==> src/rtl/tone_poly_pkg.sv <==
// tone_poly_pkg: note frequencies, rest code and elaboration-time helpers for the tone generator.
// Latency: none; holds constants and functions that are evaluated at elaboration only.
// Backpressure: none.
package tone_poly_pkg;

    // C4, D4, E4, F4, G4, A4, B4, C5 in Hz
    localparam int unsigned NOTE_FREQ [8] = '{261, 293, 329, 349, 392, 440, 493, 523};

    // Note codes at or above this value are rests
    localparam logic [3:0] NOTE_REST = 4'd8;

    // Half period in clocks, rounded to nearest (the +f term does the rounding)
    function automatic int unsigned note_half(input int unsigned clk_hz, input logic [2:0] idx);
        return (clk_hz + NOTE_FREQ[idx]) / (2 * NOTE_FREQ[idx]);
    endfunction

    // Clocks per millisecond
    function automatic int unsigned ms_div(input int unsigned clk_hz);
        return clk_hz / 1000;
    endfunction

endpackage

==> src/rtl/tone_voice.sv <==
// tone_voice: one square-wave voice with half-period phase counter and millisecond duration counter.
// Latency: busy rises the cycle after load; done pulses one cycle after the final ms tick (or after one busy cycle for zero length).
// Backpressure: load must only be asserted while busy is low; the parent gates it with busy.
module tone_voice
    import tone_poly_pkg::*;
#(
    parameter int unsigned CNT_W = 17,
    parameter int unsigned DUR_W = 16
) (
    input  logic             clk,
    input  logic             rst_n,
    input  logic             ms_tick,
    input  logic             load,
    input  logic [CNT_W-1:0] load_half,
    input  logic             load_rest,
    input  logic [DUR_W-1:0] load_dur,
    output logic             tone_out,
    output logic             busy,
    output logic             done
);

    logic [CNT_W-1:0] phase_q, phase_d;
    logic [CNT_W-1:0] half_q,  half_d;
    logic [DUR_W-1:0] rem_q,   rem_d;
    logic             rest_q,  rest_d;
    logic             busy_q,  busy_d;
    logic             tone_q,  tone_d;
    logic             done_q,  done_d;

    // Next state: load a note, finish it, or advance the phase and duration counters
    always_comb begin
        phase_d = phase_q;
        half_d  = half_q;
        rem_d   = rem_q;
        rest_d  = rest_q;
        busy_d  = busy_q;
        tone_d  = tone_q;
        done_d  = 1'b0;
        if (load) begin
            half_d  = load_half;
            rem_d   = load_dur;
            rest_d  = load_rest;
            phase_d = '0;
            tone_d  = 1'b0;
            busy_d  = 1'b1;
        end else if (busy_q) begin
            // Zero length finishes after a single busy cycle; otherwise the tick seen at rem=1 ends it
            if ((rem_q == '0) || (ms_tick && (rem_q == DUR_W'(1)))) begin
                busy_d  = 1'b0;
                tone_d  = 1'b0;
                done_d  = 1'b1;
                phase_d = '0;
            end else begin
                if (ms_tick) begin
                    rem_d = rem_q - 1'b1;
                end
                if (!rest_q) begin
                    if (phase_q == half_q - 1'b1) begin
                        phase_d = '0;
                        tone_d  = ~tone_q;
                    end else begin
                        phase_d = phase_q + 1'b1;
                    end
                end
            end
        end
    end

    // Voice state registers; reset aborts any note without a done pulse
    always_ff @(posedge clk or negedge rst_n) begin
        if (!rst_n) begin
            phase_q <= '0;
            half_q  <= '0;
            rem_q   <= '0;
            rest_q  <= 1'b0;
            busy_q  <= 1'b0;
            tone_q  <= 1'b0;
            done_q  <= 1'b0;
        end else begin
            phase_q <= phase_d;
            half_q  <= half_d;
            rem_q   <= rem_d;
            rest_q  <= rest_d;
            busy_q  <= busy_d;
            tone_q  <= tone_d;
            done_q  <= done_d;
        end
    end

    assign tone_out = tone_q;
    assign busy     = busy_q;
    assign done     = done_q;

endmodule

==> src/rtl/tone_poly_gen.sv <==
// tone_poly_gen: NUM_CH-voice square-wave note player with shared ms prescaler; optional mix via TONE_POLY_MIX_EN.
// Latency: accepted command shows busy next cycle; mix_out is one registered cycle behind tone_out.
// Backpressure: cmd_ready = ~busy of the selected voice; a stalled command has no side effects.
module tone_poly_gen
    import tone_poly_pkg::*;
#(
    parameter int unsigned CLK_HZ = 50_000_000,
    parameter int unsigned NUM_CH = 4,
    parameter int unsigned CNT_W  = 17,
    parameter int unsigned DUR_W  = 16,
    localparam int unsigned CH_W  = (NUM_CH > 1) ? $clog2(NUM_CH) : 1
) (
    input  logic              clk1,
    input  logic              reset,
    input  logic              cmd_valid,
    output logic              cmd_ready,
    input  logic [CH_W-1:0]   cmd_ch,
    input  logic [3:0]        cmd_note,
    input  logic [DUR_W-1:0]  cmd_dur_ms,
    output logic [NUM_CH-1:0] tone_out,
    output logic [NUM_CH-1:0] busy,
    output logic [NUM_CH-1:0] done,
    output logic              mix_out,
    output logic              ground
);

    localparam int unsigned MS_DIV = ms_div(CLK_HZ);
    localparam int unsigned PS_W   = (MS_DIV > 1) ? $clog2(MS_DIV) : 1;

    logic [PS_W-1:0]  ps_q, ps_d;
    logic             ms_tick;
    logic             accept;
    logic [CNT_W-1:0] half_tbl [8];
    logic [CNT_W-1:0] load_half;
    logic             load_rest;

    // Free-running millisecond prescaler; ms_tick marks the wrap cycle
    always_comb begin
        ms_tick = (ps_q == PS_W'(MS_DIV - 1));
        ps_d    = ms_tick ? '0 : ps_q + 1'b1;
    end

    // Prescaler register
    always_ff @(posedge clk1 or negedge reset) begin
        if (!reset) begin
            ps_q <= '0;
        end else begin
            ps_q <= ps_d;
        end
    end

    // Half-period table fixed at elaboration from the clock frequency
    for (genvar n = 0; n < 8; n++) begin : g_tbl
        localparam int unsigned HALF = note_half(CLK_HZ, 3'(n));
        assign half_tbl[n] = CNT_W'(HALF);
    end

    // Command decode; a channel index beyond NUM_CH is never accepted
    always_comb begin
        cmd_ready = 1'b0;
        if (32'(cmd_ch) < NUM_CH) begin
            cmd_ready = ~busy[cmd_ch];
        end
        accept    = cmd_valid & cmd_ready;
        load_half = half_tbl[cmd_note[2:0]];
        load_rest = (cmd_note >= NOTE_REST);
    end

    for (genvar i = 0; i < NUM_CH; i++) begin : g_voice
        tone_voice #(
            .CNT_W (CNT_W),
            .DUR_W (DUR_W)
        ) u_voice (
            .clk       (clk1),
            .rst_n     (reset),
            .ms_tick   (ms_tick),
            .load      (accept && (cmd_ch == CH_W'(i))),
            .load_half (load_half),
            .load_rest (load_rest),
            .load_dur  (cmd_dur_ms),
            .tone_out  (tone_out[i]),
            .busy      (busy[i]),
            .done      (done[i])
        );
    end

`ifdef TONE_POLY_MIX_EN
    localparam int unsigned ACC_W = $clog2(NUM_CH) + 2;

    logic [ACC_W-1:0] acc_q, acc_d;
    logic [ACC_W-1:0] pop;
    logic [ACC_W-1:0] sum;
    logic             mix_q, mix_d;

    // First-order delta-sigma of the number of voices currently high
    always_comb begin
        pop = '0;
        for (int i = 0; i < NUM_CH; i++) begin
            pop = pop + ACC_W'(tone_out[i]);
        end
        sum   = acc_q + pop;
        acc_d = sum;
        mix_d = 1'b0;
        if (sum >= ACC_W'(NUM_CH)) begin
            acc_d = sum - ACC_W'(NUM_CH);
            mix_d = 1'b1;
        end
    end

    // Mixer accumulator and registered 1-bit output
    always_ff @(posedge clk1 or negedge reset) begin
        if (!reset) begin
            acc_q <= '0;
            mix_q <= 1'b0;
        end else begin
            acc_q <= acc_d;
            mix_q <= mix_d;
        end
    end

    assign mix_out = mix_q;
`else
    assign mix_out = 1'b0;
`endif

    assign ground = 1'b0;

endmodule

==> config.mk <==
export PLATFORM = asap7
export DESIGN_NAME = tone_poly_gen
export DESIGN_NICKNAME = d
export VERILOG_FILES = /design/src/rtl/tone_poly_pkg.sv /design/src/rtl/tone_voice.sv /design/src/rtl/tone_poly_gen.sv
export SDC_FILE = /design/constraint.sdc
export NUM_CORES = 1
export LEC_CHECK = 0
export ABC_AREA = 1
export BUFFER_PORTS_ARGS = -buffer_cell BUFx2_ASAP7_75t_R
export CAP_MARGIN = 20
export CORE_MARGIN = 1
export CORE_UTILIZATION = 39
export CORNER = WC
export CTS_BUF_LIST = BUFx8_ASAP7_75t_R
export DETAILED_ROUTE_END_ITERATION = 8
export GPL_TIMING_DRIVEN = 0
export PLACE_DENSITY = 0.6
export SYNTH_ARGS = -nofsm -noshare
export SYNTH_HDL_FRONTEND = slang
export SYNTH_SLANG_ARGS = --single-unit
==> constraint.sdc <==
# times in ps, capacitances in fF
create_clock -name clk1 -period 560 [get_ports clk1]
set_input_delay 112 -clock clk1 [delete_from_list [all_inputs] [get_ports clk1]]
set_output_delay 112 -clock clk1 [all_outputs]
set_load 2 [all_outputs]
==> results of run 1 <==
[metrics by stage]
stage,instances,TNS [ps],total power (W),setup WS [ps]
floorplan,2029,-903,0.00112,-47.7
global placement,2247,-87881,0.00119,-354
detailed placement,2251,-11668,0.00120,-129
CTS,2419,-1.86,0.00159,-1.46
global route,2481,-573,0.00167,-17.9
finish,2481,-6.86,0.00161,-6.03
[state kept, by name, indices dropped and copies added, names as in the netlist]
name and flops:
g_voice.u_voice.half_q 68, g_voice.u_voice.phase_q 68, g_voice.u_voice.rem_q 64, ps_q 16
g_voice.u_voice.busy 4, g_voice.u_voice.done 4, g_voice.u_voice.rest_q 4, g_voice.u_voice.tone_out 4
[worst max-delay path by stage]
stage                     cells past startpoint                                startpoint                                          to
after detailed placement                     13         g_voice[1].u_voice.busy$_DFF_PN0_  g_voice[1].u_voice.phase_q[13]$_DFFE_PN0P_
after CTS                                    14         g_voice[0].u_voice.busy$_DFF_PN0_   g_voice[1].u_voice.phase_q[5]$_DFFE_PN0P_
final                                        11   g_voice[2].u_voice.rem_q[1]$_DFFE_PN0P_  g_voice[2].u_voice.phase_q[13]$_DFFE_PN0P_
after global placement                        1                                     reset     g_voice[0].u_voice.rem_q[0]$_DFFE_PN0P_
after global routing                         11         g_voice[1].u_voice.busy$_DFF_PN0_  g_voice[3].u_voice.phase_q[13]$_DFFE_PN0P_
after floorplan                              13  g_voice[3].u_voice.half_q[1]$_DFFE_PN0P_  g_voice[3].u_voice.phase_q[11]$_DFFE_PN0P_
[timing repair]
item,4_1_cts,5_1_grt
pin swaps,42,52
hold buffers,1,0
cloned,2,3
setup buffers,108,61
setup endpoints to repair,209,113
hold endpoints to repair,32,0
gates resized for setup,48,49
[cell usage after synthesis (all sizes together) (11+ instances only)]
| cell | count |
|---|---|
| XNOR2 | 38 |
| OAI21 | 81 |
| AND4 | 18 |
| NAND3 | 32 |
| XOR2 | 130 |
| OR3 | 24 |
| AOI21 | 62 |
| DFFASRHQN | 232 |
| OR2 | 11 |
| AO21 | 150 |
| OA21 | 38 |
| NAND2 | 202 |
| INV | 219 |
| BUF | 67 |
| AND2 | 107 |
| AND3 | 63 |
| NOR3 | 21 |
| OR4 | 11 |
| NOR2 | 253 |
[per-layer routing]
metal | vias to the layer above | share of wire [%] | track usage (%)
M7 | - | 0 | 0
M6 | 0 | 0 | 0
M5 | 0 | 2.1 | 1.63
M4 | 80 | 7.5 | 1.56
M3 | 701 | 50 | 17.6
M2 | 9600 | 40 | 20.9
M1 | 6460 | - | -
[area by class of cell]
| cell class | instances | area, um2 | share of cell area (%) |
|---|---|---|---|
| Multi-Input combinational cell | 1278 | 141 | 48.9 |
| Sequential cell | 232 | 87.9 | 30.6 |
| Timing Repair Buffer | 214 | 18.8 | 6.54 |
| Tie cell | 234 | 10.2 | 3.56 |
| Inverter | 219 | 10.1 | 3.50 |
| Clock buffer | 39 | 6.82 | 2.37 |
| Buffer | 65 | 6.68 | 2.32 |
| Tap cell | 182 | 5.31 | 1.85 |
| Clock inverter | 18 | 1.02 | 0.355 |
[placed cells by master (no fill, tap or decap), drive strengths merged]
| master | n |
|---|---|
| OR3 | 24 |
| AND5 | 1 |
| AO21 | 150 |
| OR5 | 1 |
| AND3 | 63 |
| XNOR2 | 38 |
| OAI21 | 81 |
| AO32 | 1 |
| AOI211 | 3 |
| AOI22 | 6 |
| DFFASRHQN | 232 |
| TIELO | 2 |
| NOR3 | 21 |
| OA21 | 38 |
| AND4 | 18 |
| NAND2 | 203 |
| AOI21 | 62 |
| AND2 | 107 |
| NAND3 | 32 |
| XOR2 | 130 |
| AOI221 | 8 |
| NOR2 | 253 |
| TIEHI | 232 |
| OA22 | 3 |
| OAI22 | 10 |
| OR4 | 11 |
| INV | 237 |
| OR2 | 11 |
| AO221 | 1 |
| OA211 | 2 |
| BUF | 318 |
[cell families after synthesis]
| logic type | share of synthesized area (%) |
|---|---|
| simple gates | 29.7 |
| compound gates | 16.2 |
| buf+inv | 6.39 |
| flops | 36.5 |
| xor+xnor | 11.2 |
| other cells | 0.0363 |
[critical path, delay by kind of cell, from the launching register on]
| kind | cells | cell delay, ps |
|---|---|---|
| xor gates and xnor gates | 1 | 57 |
| and+or+nand+nor | 6 | 191 |
| buffers and inverters | 2 | 75 |
| DFF | 1 | 104 |
| AOI/OAI and AO/OA | 2 | 100 |
[power by group]
part / switching [W] / leakage, nW / internal (W)
sequential: 0.0000950 / 531 / 0.000436
combinational: 0.000352 / 2440 / 0.000381
clock: 0.000148 / 141 / 0.000191
total: 0.000595 / 3110 / 0.00101
==> results.md, run 1 <==
- Vias in the first global route: 15,100
- First-pass detailed-route iteration total: 4
- Critical-path top delay cell: DFFASRHQNx1
- Worst path required time: approximately 650 ps
- Status: finished with violations
- Syn_area_per_cell: 0.134 um2
- Synth cell types: 43
- Area Growth Syn to Fin: 19.2%
- Max-cap violations: 0
- Row cnt: just over 90
- Synth Instances: 1,797
- Largest net degree at the start of global routing: 62
- Worst-Margin Slew: 152 ps
- Number of nets at the end of the flow: around 2,300
- Wire length on M3: 2.61 mm
- Antenna diodes: 0
- Largest area contributor in the netlist: DFFASRHQNx1
- Pwr dens: 5590 nW/um2
- Cell Chain, Critical Path: NAND2x1 -> NOR2x1 -> AND2x2 -> INVx2 -> AOI21x1 -> AOI21x1 -> BUFx6f -> NOR3x2 -> NAND2x1 -> XNOR2x2 -> NOR2x1
- DRC: 0
- CTS sink cnt: 232
- Yosys warnings: 1
- Initial Util: 39.5%
- Final instance area: 288 um2
- Share of layout cells above drive strength 1: between 30% and 40%
- Post-DP Area: 263 um2
- Congestion Overflow GR: 0
- CTS tree: done
- Clock Skews: 9.76 ps
- Worst Path Arrival: 653 ps
- Full die area: 722 um2
- R2R cell count: 11
- CTS root buf: BUFx8
- Sequential share of the synthesized area: a little over a third
- Drt first-iter violations: 268
- R2R Path Start: g_voice[2].u_voice.rem_q[1]$_DFFE_PN0P_
- Detail Placement HPWL: approximately 3.8 mm
- Avg WL per Cell: approximately 2.1 um
- Gpl congestion: 0.557
- Number of buffers created by CTS: 34
- Synth top area cells: DFFASRHQNx1 (36%), XOR2x2 (8.6%), NOR2x1 (8.2%), NAND2x1 (7.0%), AO21x1 (5.4%)
- Worst setup EP type: flip-flop
- M4 wire length: just under 400 um
- Failing checks: setup timing
- Predominant post-synthesis flop cell: DFFASRHQNx1
- Startpoint Class: flip-flop
- Port Buffers: 36
- Routed Antenna Nets: 0
- Clk slew on worst S/H paths: between 20 and 25 ps
- H-Tree Depth: 2
- Final setup margin: -6.03 ps
- GR Util All Layers: 8.57%
- Num ports: 40
- Fin crit share: 101%
- F_max: 1770 MHz
- RSZ-0062 raised after global routing: yes
- M2 Wirelength: 2.08 mm
- Static leakage: 3110 nW
- Worst vdd ir: 1590 uV
- Clk buf depth: 3
- Critical path's largest stage delay: between 100 and 150 ps
- First-pass GRT wire length: 8.02 mm
- Hold Slack: roughly 24 ps
- WL final: 5.19 mm
- Max Slew Vio Count: 0
- Vias: around 17,000
- R2R Setup Slk: -6 ps
- Rel. slew slack: 52.6%
- Core Region: 610 um2
- #FFs+latches synth: 232
- Final setup vio count: 2
- Clock period minus worst slack: 566 ps
- Die Wd: 26.9 um
- Worst-skew pair later-pin latency: 120 ps
- Syn Std Cell Area: around 240 um2
- Filler cells: 3,090
- Hold Fails Final Rpt: 0
- Via density: approximately 6.8
- Critical Path Fanout Max: 5
- Reg2reg end: g_voice[2].u_voice.phase_q[13]$_DFFE_PN0P_
- Synth async-reset ratio: between 90% and 100%
- WS Path Type: reg -> reg
- Util after Layout: ~47%
- Area share of the largest cell type after synthesis: 36.5%
- Worst min path class: in -> async
- Die H: 26.9 um
(Power assumes the default switching activity.)
==> run 2, diff against run 1 <==
Settings changed: CORE_UTILIZATION 39 to 56, HOLD_SLACK_MARGIN set to 2.0, PLACE_DENSITY 0.6 to 0.8.
==> run 2 against run 1 <==
Compared with the run above:
- the run still ends with setup timing unresolved
- maximum frequency increased by 0.90%
- die area decreased by 28%
- combinational power decreased by 2%
- clock power decreased by 2%
- design area decreased by 1.8%
==> results.md, run 2 (same netlist as run 1, synthesis figures left out) <==
- Worst Path Arrival: 651 ps
- Status: finished with violations
- Worst-skew pair later-pin latency: 128 ps
- CTS root buf: BUFx8
- M4 wire length: around 510 um
- Worst path required time: 650 ps
- Row cnt: 76
- Largest regs: g_voice.u_voice.half_q: 68 flops, g_voice.u_voice.phase_q: 68 flops, g_voice.u_voice.rem_q: 64 flops
- RSZ-0062 raised after global routing: yes
- Critical path's largest stage delay: approximately 100 ps
- Avg WL per Cell: 1.98 um
- Startpoint Class: flip-flop
- Placed cells: 2,220
- Hold Fails Final Rpt: 0
- R2R cell count: 13
- R2R Setup Slk: -1 ps
- H-Tree Depth: 1
- Setup TNS: -1.82 ps
- WL final: approximately 4.8 mm
- Initial Util: 56.9%
- Die H: 22.8 um
- Final setup margin: -0.986 ps
- Number of nets at the end of the flow: 2,269
- Worst vdd ir: 3190 uV
- Failing checks: setup timing
- Gpl congestion: between 0.5 and 0.6
- Wire length on M3: 2.48 mm
- GR Util All Layers: 11.3%
- Worst-Margin Slew: 129 ps
- Antenna diodes: 0
- Clk buf depth: 3
- WS Path Type: reg -> reg
- Pwr dens: approximately 5600 nW/um2
- Most frequent cells in the layout: DFFASRHQNx1 (232), TIEHIx1 (232), NOR2x1 (210), INVx1 (209), BUFx2 (190)
- M2 Wirelength: roughly 1.7 mm
- Max-cap violations: 0
- Vias: approximately 17,000
- Filler cells: 2,069
- Area Growth Syn to Fin: 17.0%
- Clock Skews: 12.8 ps
- Critical Path Fanout Max: 8
- Number of buffers created by CTS: 30
- CTS tree: done
- DRC: 0
- First-pass GRT wire length: 7.62 mm
- Vias in the first global route: around 15,000
- Drt first-iter violations: 352
- First-pass detailed-route iteration total: 4
- Detail Placement HPWL: 3.57 mm
- Clk slew on worst S/H paths: 22 ps
- Congestion Overflow GR: 0
- Fin crit share: 100%
- Full die area: 518 um2
- Worst setup EP type: flip-flop
- Port Buffers: 36
- Routed Antenna Nets: 0
- Share of layout cells above drive strength 1: 31.3%
- Final setup vio count: 2
- Rel. slew slack: 59.6%
- Num ports: 40
- Die Wd: 22.8 um
- Clock period minus worst slack: 561 ps
- Core Region: 424 um2
- Critical-path top delay cell: DFFASRHQNx1
- Max Slew Vio Count: 0
- F_max: roughly 1800 MHz
- Worst min path class: in -> async
- Final std cells w/o fill: 2,420
- Static leakage: 2980 nW
- Via density: 6.91
- Cell Chain, Critical Path: INVx3 -> NAND2x1 -> AO21x1 -> AND2x4 -> NAND2x2 -> NOR2x2 -> INVx4 -> NAND2x2 -> AOI21x1 -> BUFx3 -> OR2x2 -> XNOR2x2 -> NOR2x2
- CTS sink cnt: 232
- Largest net degree at the start of global routing: 69
run 2: changes by cell type in the layout (fill, tap and decap cells not counted), sizes merged:
cell | previous run | this run
CKINVDC | 0 | 1
INV | 237 | 236
NAND2 | 203 | 202
BUF | 318 | 288
run 2: per-layer routing:
metal | part of all wire (%) | up-vias | track usage (%)
M5 | 2.0 | 0 | 1.59
M6 | 0 | 0 | 0
M2 | 36 | 9300 | 26.9
M3 | 52 | 948 | 24.3
M1 | - | 6394 | -
M7 | 0 | - | 0
M4 | 11 | 71 | 2.01
run 2: final timing paths:
check	from	to
setup / recovery	g_voice[0].u_voice.busy$_DFF_PN0_	g_voice[1].u_voice.phase_q[5]$_DFFE_PN0P_
hold / removal	reset	ps_q[8]$_DFF_PN0_
setup reg to reg	g_voice[0].u_voice.busy$_DFF_PN0_	g_voice[1].u_voice.phase_q[5]$_DFFE_PN0P_
hold reg to reg	g_voice[0].u_voice.rem_q[9]$_DFFE_PN0P_	g_voice[0].u_voice.rem_q[9]$_DFFE_PN0P_
max in group asynchronous	reset	g_voice[2].u_voice.phase_q[14]$_DFFE_PN0P_
min in group clk1	cmd_dur_ms[11]	g_voice[1].u_voice.rem_q[11]$_DFFE_PN0P_
run 2: where the power goes:
group / leakage [nW] / total [W] / switching [W] / internal (W)
Sequential: 531 / 0.000532 / 0.0000952 / 0.000436
Combinational: 2310 / 0.000718 / 0.000347 / 0.000368
Clock: 138 / 0.000331 / 0.000146 / 0.000185
run 2: critical path, delay by kind of cell (launching register included):
family / cells / cell delay (ps)
DFF: 1 / 105
xor gates and xnor gates: 1 / 58
and+or+nand+nor: 7 / 186
AOI/OAI and AO/OA: 2 / 82
buffers and inverters: 3 / 89
run 2: timing repair:
item / 4_1_cts / 5_1_grt
gates resized for setup: 31 / 32
endpoints found under the hold margin: 39 / 0
setup endpoints to repair: 205 / 147
setup buffers: 97 / 46
hold buffers: 1 / 0
pin swaps: 33 / 39
run 2: layout make-up:
class	instances	area [um2]	share of cell area, %
flip-flops and latches	232	87.9	31.2
clock buffers	38	6.65	2.36
repair buffers	183	15.3	5.41
inverters	219	9.99	3.54
plain buffers	67	6.56	2.32
clock inverters	18	1.25	0.444
tie cells	234	10.2	3.63
well taps	152	4.43	1.57
multi-input cells	1277	140	49.6
run 2: per-stage QoR:
step	utilization, %	area [um2]	hold slack, ps	worst slack (ps)	power, W
floorplan	-	253	81.0	-47.7	0.00112
global placement	61.3	260	83.7	-302	0.00119
detailed placement	61.6	261	86.1	-110	0.00120
CTS	65.5	278	7.99	-1.67	0.00156
global route	66.5	282	5.07	-18.2	0.00164
finish	66.5	282	8.61	-0.986	0.00158
==> run 3, diff against run 2 <==
Settings changed: ABC_AREA 1 to unset.
==> run 3 against run 2 <==
Compared with the run above:
- the run still ends with setup timing unresolved
- die area decreased by 9.8%
- sequential share of layout area increased by 2.7 points
- clock skew increased by 1.2 ps
- final cell count decreased by 11%
- first-iteration DRC count increased by 15%
- hold slack improved by 10 ps
- worst setup slack got worse by 110 ps
- area after synthesis decreased by 11%
- critical path depth decreased by 4
- non-clock buffer count increased by 29
- critical path type unchanged
- largest cell class unchanged
==> results.md, run 3 <==
- Status: finished with violations
- Failing checks: setup timing
- CTS sink cnt: between 200 and 250
- Setup TNS: -7290 ps
- Clk buf depth: 3
- Via density: 7.72
- Worst min path class: in -> async
- Clock share of power: 26.3%
- Critical path's largest stage delay: about 99 ps
- Worst setup EP type: flip-flop
- Crit path launch: ps_q[3]$_DFF_PN0_
- Hold Fails Final Rpt: 0
- Util after Layout: 68.3%
- Gpl congestion: 0.582
- Final setup margin: -115 ps
- Sequential share of the synthesized area: 40.8%
- Full die area: 467 um2
- Clock period minus worst slack: 675 ps
- Detail Placement HPWL: 3.37 mm
- Antenna diodes: 0
- Largest net degree at the start of global routing: 69
- Largest area contributor in the netlist: DFFASRHQNx1
- Synth Instances: 1,536
- Max-cap violations: 0
- P_int: 0.000816 W
- H-Tree Depth: 1
- Count leader, synth: DFFASRHQNx1
- Syn_area_per_cell: approximately 0.14 um2
- Core Region: around 380 um2
- Sw frac: 34.2%
- Share of layout cells above drive strength 1: about 37%
- F_max: 1480 MHz
- First-pass GRT wire length: between 7 and 8 mm
- Final setup vio count: between 100 and 150
- Fin crit share: 121%
- Clk slew on worst S/H paths: 22 ps
- Synth top area cells: DFFASRHQNx1 (41%), XNOR2x2 (6.0%), NAND2x1 (4.3%), AND3x1 (4.1%), AO21x1 (4.0%)
- RSZ-0062 raised after global routing: yes
- Xor/xnor share of the synthesized area: 9.25%
- Worst vdd ir: around 2300 uV
- Reg2reg end: g_voice[1].u_voice.phase_q[9]$_DFFE_PN0P_
- Port Buffers: 36
- GR Util All Layers: 12.3%
- Simple-Gate Fraction of Synth Area: a little over a quarter
- Compound-Gate Fraction of Synth Area: between 10% and 20%
- Yosys warnings: 1
- Avg WL per Cell: 2.26 um
- CP Capture Point: g_voice[1].u_voice.phase_q[9]$_DFFE_PN0P_
- R2R Setup Slk: -115 ps
- WS Path Type: reg -> reg
- Most common library cells after synthesis: DFFASRHQNx1 (232), INVx1 (139), NAND2x1 (107)
- Area share of the largest cell type after synthesis: ~41%
- Syn Std Cell Area: approximately 220 um2
- Drt first-iter violations: 405
- Critical Path Fanout Max: 6
- Vias: 16,600
- Worst Path Arrival: 764 ps
- Congestion Overflow GR: 0
- Startpoint Class: flip-flop
- Routed Antenna Nets: 0
- R2R Path Start: ps_q[3]$_DFF_PN0_
- Cell Chain, Critical Path: OR4x2 -> OR5x1 -> OR4x1 -> AO21x1 -> BUFx6f -> OR4x1 -> OR3x1 -> XOR2x2 -> AND2x2
- Net Switching: ~0.00043 W
- Area Growth Syn to Fin: 20.5%
- Largest family of logic cells by synthesized area: simple AND/OR/NAND/NOR gates
- Logic pwr share: 35.1%
- Adder-Cell Fraction of Synth Area: 0%
- Initial Util: between 50 and 60%
- Predominant post-synthesis flop cell: DFFASRHQNx1
- DRC: 0
- Setup WS pre-CTS: -164 ps
- Pwr dens: 4800 nW/um2
- CTS root buf: BUFx8
- Synth cell types: just over 40
- CP most frequent cell: OR4x1
- Static leakage: 3050 nW
- #FFs+latches synth: approximately 230
- Number of buffers created by CTS: 30
- Rel. slew slack: 50.1%
- Vias in the first global route: between 10,000 and 15,000
- WL final: 4.86 mm
- Die Wd: 21.6 um
- Worst path required time: 649 ps
- Num ports: 40
- Sequential Power Share: 38.6%
- Most frequent cells in the layout: DFFASRHQNx1 (232), TIEHIx1 (232), BUFx2 (183), INVx1 (141), NAND2x1 (105)
- Max Slew Vio Count: 0
- Clock Skews: 14.0 ps
- Synth async-reset ratio: 100%
- Critical-path top delay cell: OR5x1
- Worst-Margin Slew: 160 ps
- Worst-skew pair later-pin latency: 129 ps
- Die H: 21.6 um
- Number of nets at the end of the flow: 2,008
- Row cnt: 72
- R2R cell count: 9
- Largest regs: g_voice.u_voice.half_q: 68 flops, g_voice.u_voice.phase_q: 68 flops, g_voice.u_voice.rem_q: 64 flops
- Pwr Total: 0.00125 W
- First-pass detailed-route iteration total: 4
- CTS tree: done
run 3: changes by cell type after synthesis, sizes merged, moves of 33 or more:
cell   delta
OA21     +34
XOR2     -89
AND3     +38
OA211    +33
NAND2    -95
OR3      +47
AND4     +40
AO21     -51
INV      -80
XNOR2    +45
NOR2    -212
run 3: worst max-delay path, delay by kind of cell (launching register included):
family / cells / cell delay [ps]
AND/OR/NAND/NOR: 6 / 404
buffers and inverters: 1 / 35
AO/OA/AOI/OAI: 1 / 43
flip-flops: 1 / 97
XOR/XNOR: 1 / 52
run 3: final cells by class:
class | count | area (um2)
Fill cell | 1797 | 121
Multi-Input combinational cell | 1067 | 118
Sequential cell | 232 | 87.9
Timing Repair Buffer | 200 | 18.7
Tie cell | 234 | 10.2
Buffer | 79 | 6.85
Clock buffer | 36 | 6.30
Inverter | 139 | 6.15
Tap cell | 144 | 4.20
Clock inverter | 20 | 1.49
run 3: what timing repair did:
| action | in CTS | in global routing |
|---|---|---|
| hold endpoints to repair | 46 | 0 |
| gates cloned | 3 | 0 |
| pin swaps | 92 | 85 |
| gates resized for setup | 67 | 74 |
| setup endpoints to repair | 125 | 121 |
| hold buffers | 1 | 0 |
| setup buffers | 102 | 58 |
run 3: power by group through the flow:
stage	logic (W)	clock network (W)	registers [W]
final	0.000438	0.000328	0.000480
after global placement	0.000367	0	0.000502
after CTS	0.000420	0.000328	0.000478
after detailed placement	0.000376	0	0.000501
after floorplan	0.000330	0	0.000485
after global routing	0.000454	0.000342	0.000485
run 3: worst min-delay path by stage:
stage                                                 start                                    endpoint  slack [ps]  cells after the start
floorplan           g_voice[0].u_voice.rem_q[5]$_DFFE_PN0P_     g_voice[0].u_voice.rem_q[5]$_DFFE_PN0P_          82                      1
global placement    g_voice[0].u_voice.rem_q[5]$_DFFE_PN0P_     g_voice[0].u_voice.rem_q[5]$_DFFE_PN0P_          85                      1
detailed placement  g_voice[0].u_voice.rem_q[5]$_DFFE_PN0P_     g_voice[0].u_voice.rem_q[5]$_DFFE_PN0P_          88                      1
CTS                                                   reset  g_voice[1].u_voice.phase_q[13]$_DFFE_PN0P_          20                      2
global route                                          reset  g_voice[1].u_voice.phase_q[13]$_DFFE_PN0P_          16                      2
finish                                                reset  g_voice[1].u_voice.phase_q[13]$_DFFE_PN0P_          19                      2
run 3: stage by stage:
stage / cells / hold WS [ps] / cell area (um2)
2_1_floorplan: 1768 / 82.3 / 228
3_3_place_gp: 1948 / 84.9 / 235
3_5_place_dp: 1951 / 87.6 / 236
4_1_cts: 2099 / 19.6 / 253
5_1_grt: 2151 / 15.8 / 259
6_report: 2151 / 18.7 / 259
run 3: cell families (layout without fill, tap and decap cells):
kind of cell | Yosys count | after routing
xor gates and xnor gates | 124 | 124
AOI/OAI and AO/OA | 337 | 337
DFF | 232 | 232
other | 2 | 234
buffers and inverters | 235 | 474
and+or+nand+nor | 606 | 606
run 3: layer usage:
layer  track usage, %  routed length (um)
M4               2.50                 636
M3               26.5                2500
M7                  0                   0
M2               29.2                1600
M5               1.90                 119
M6                  0                   0
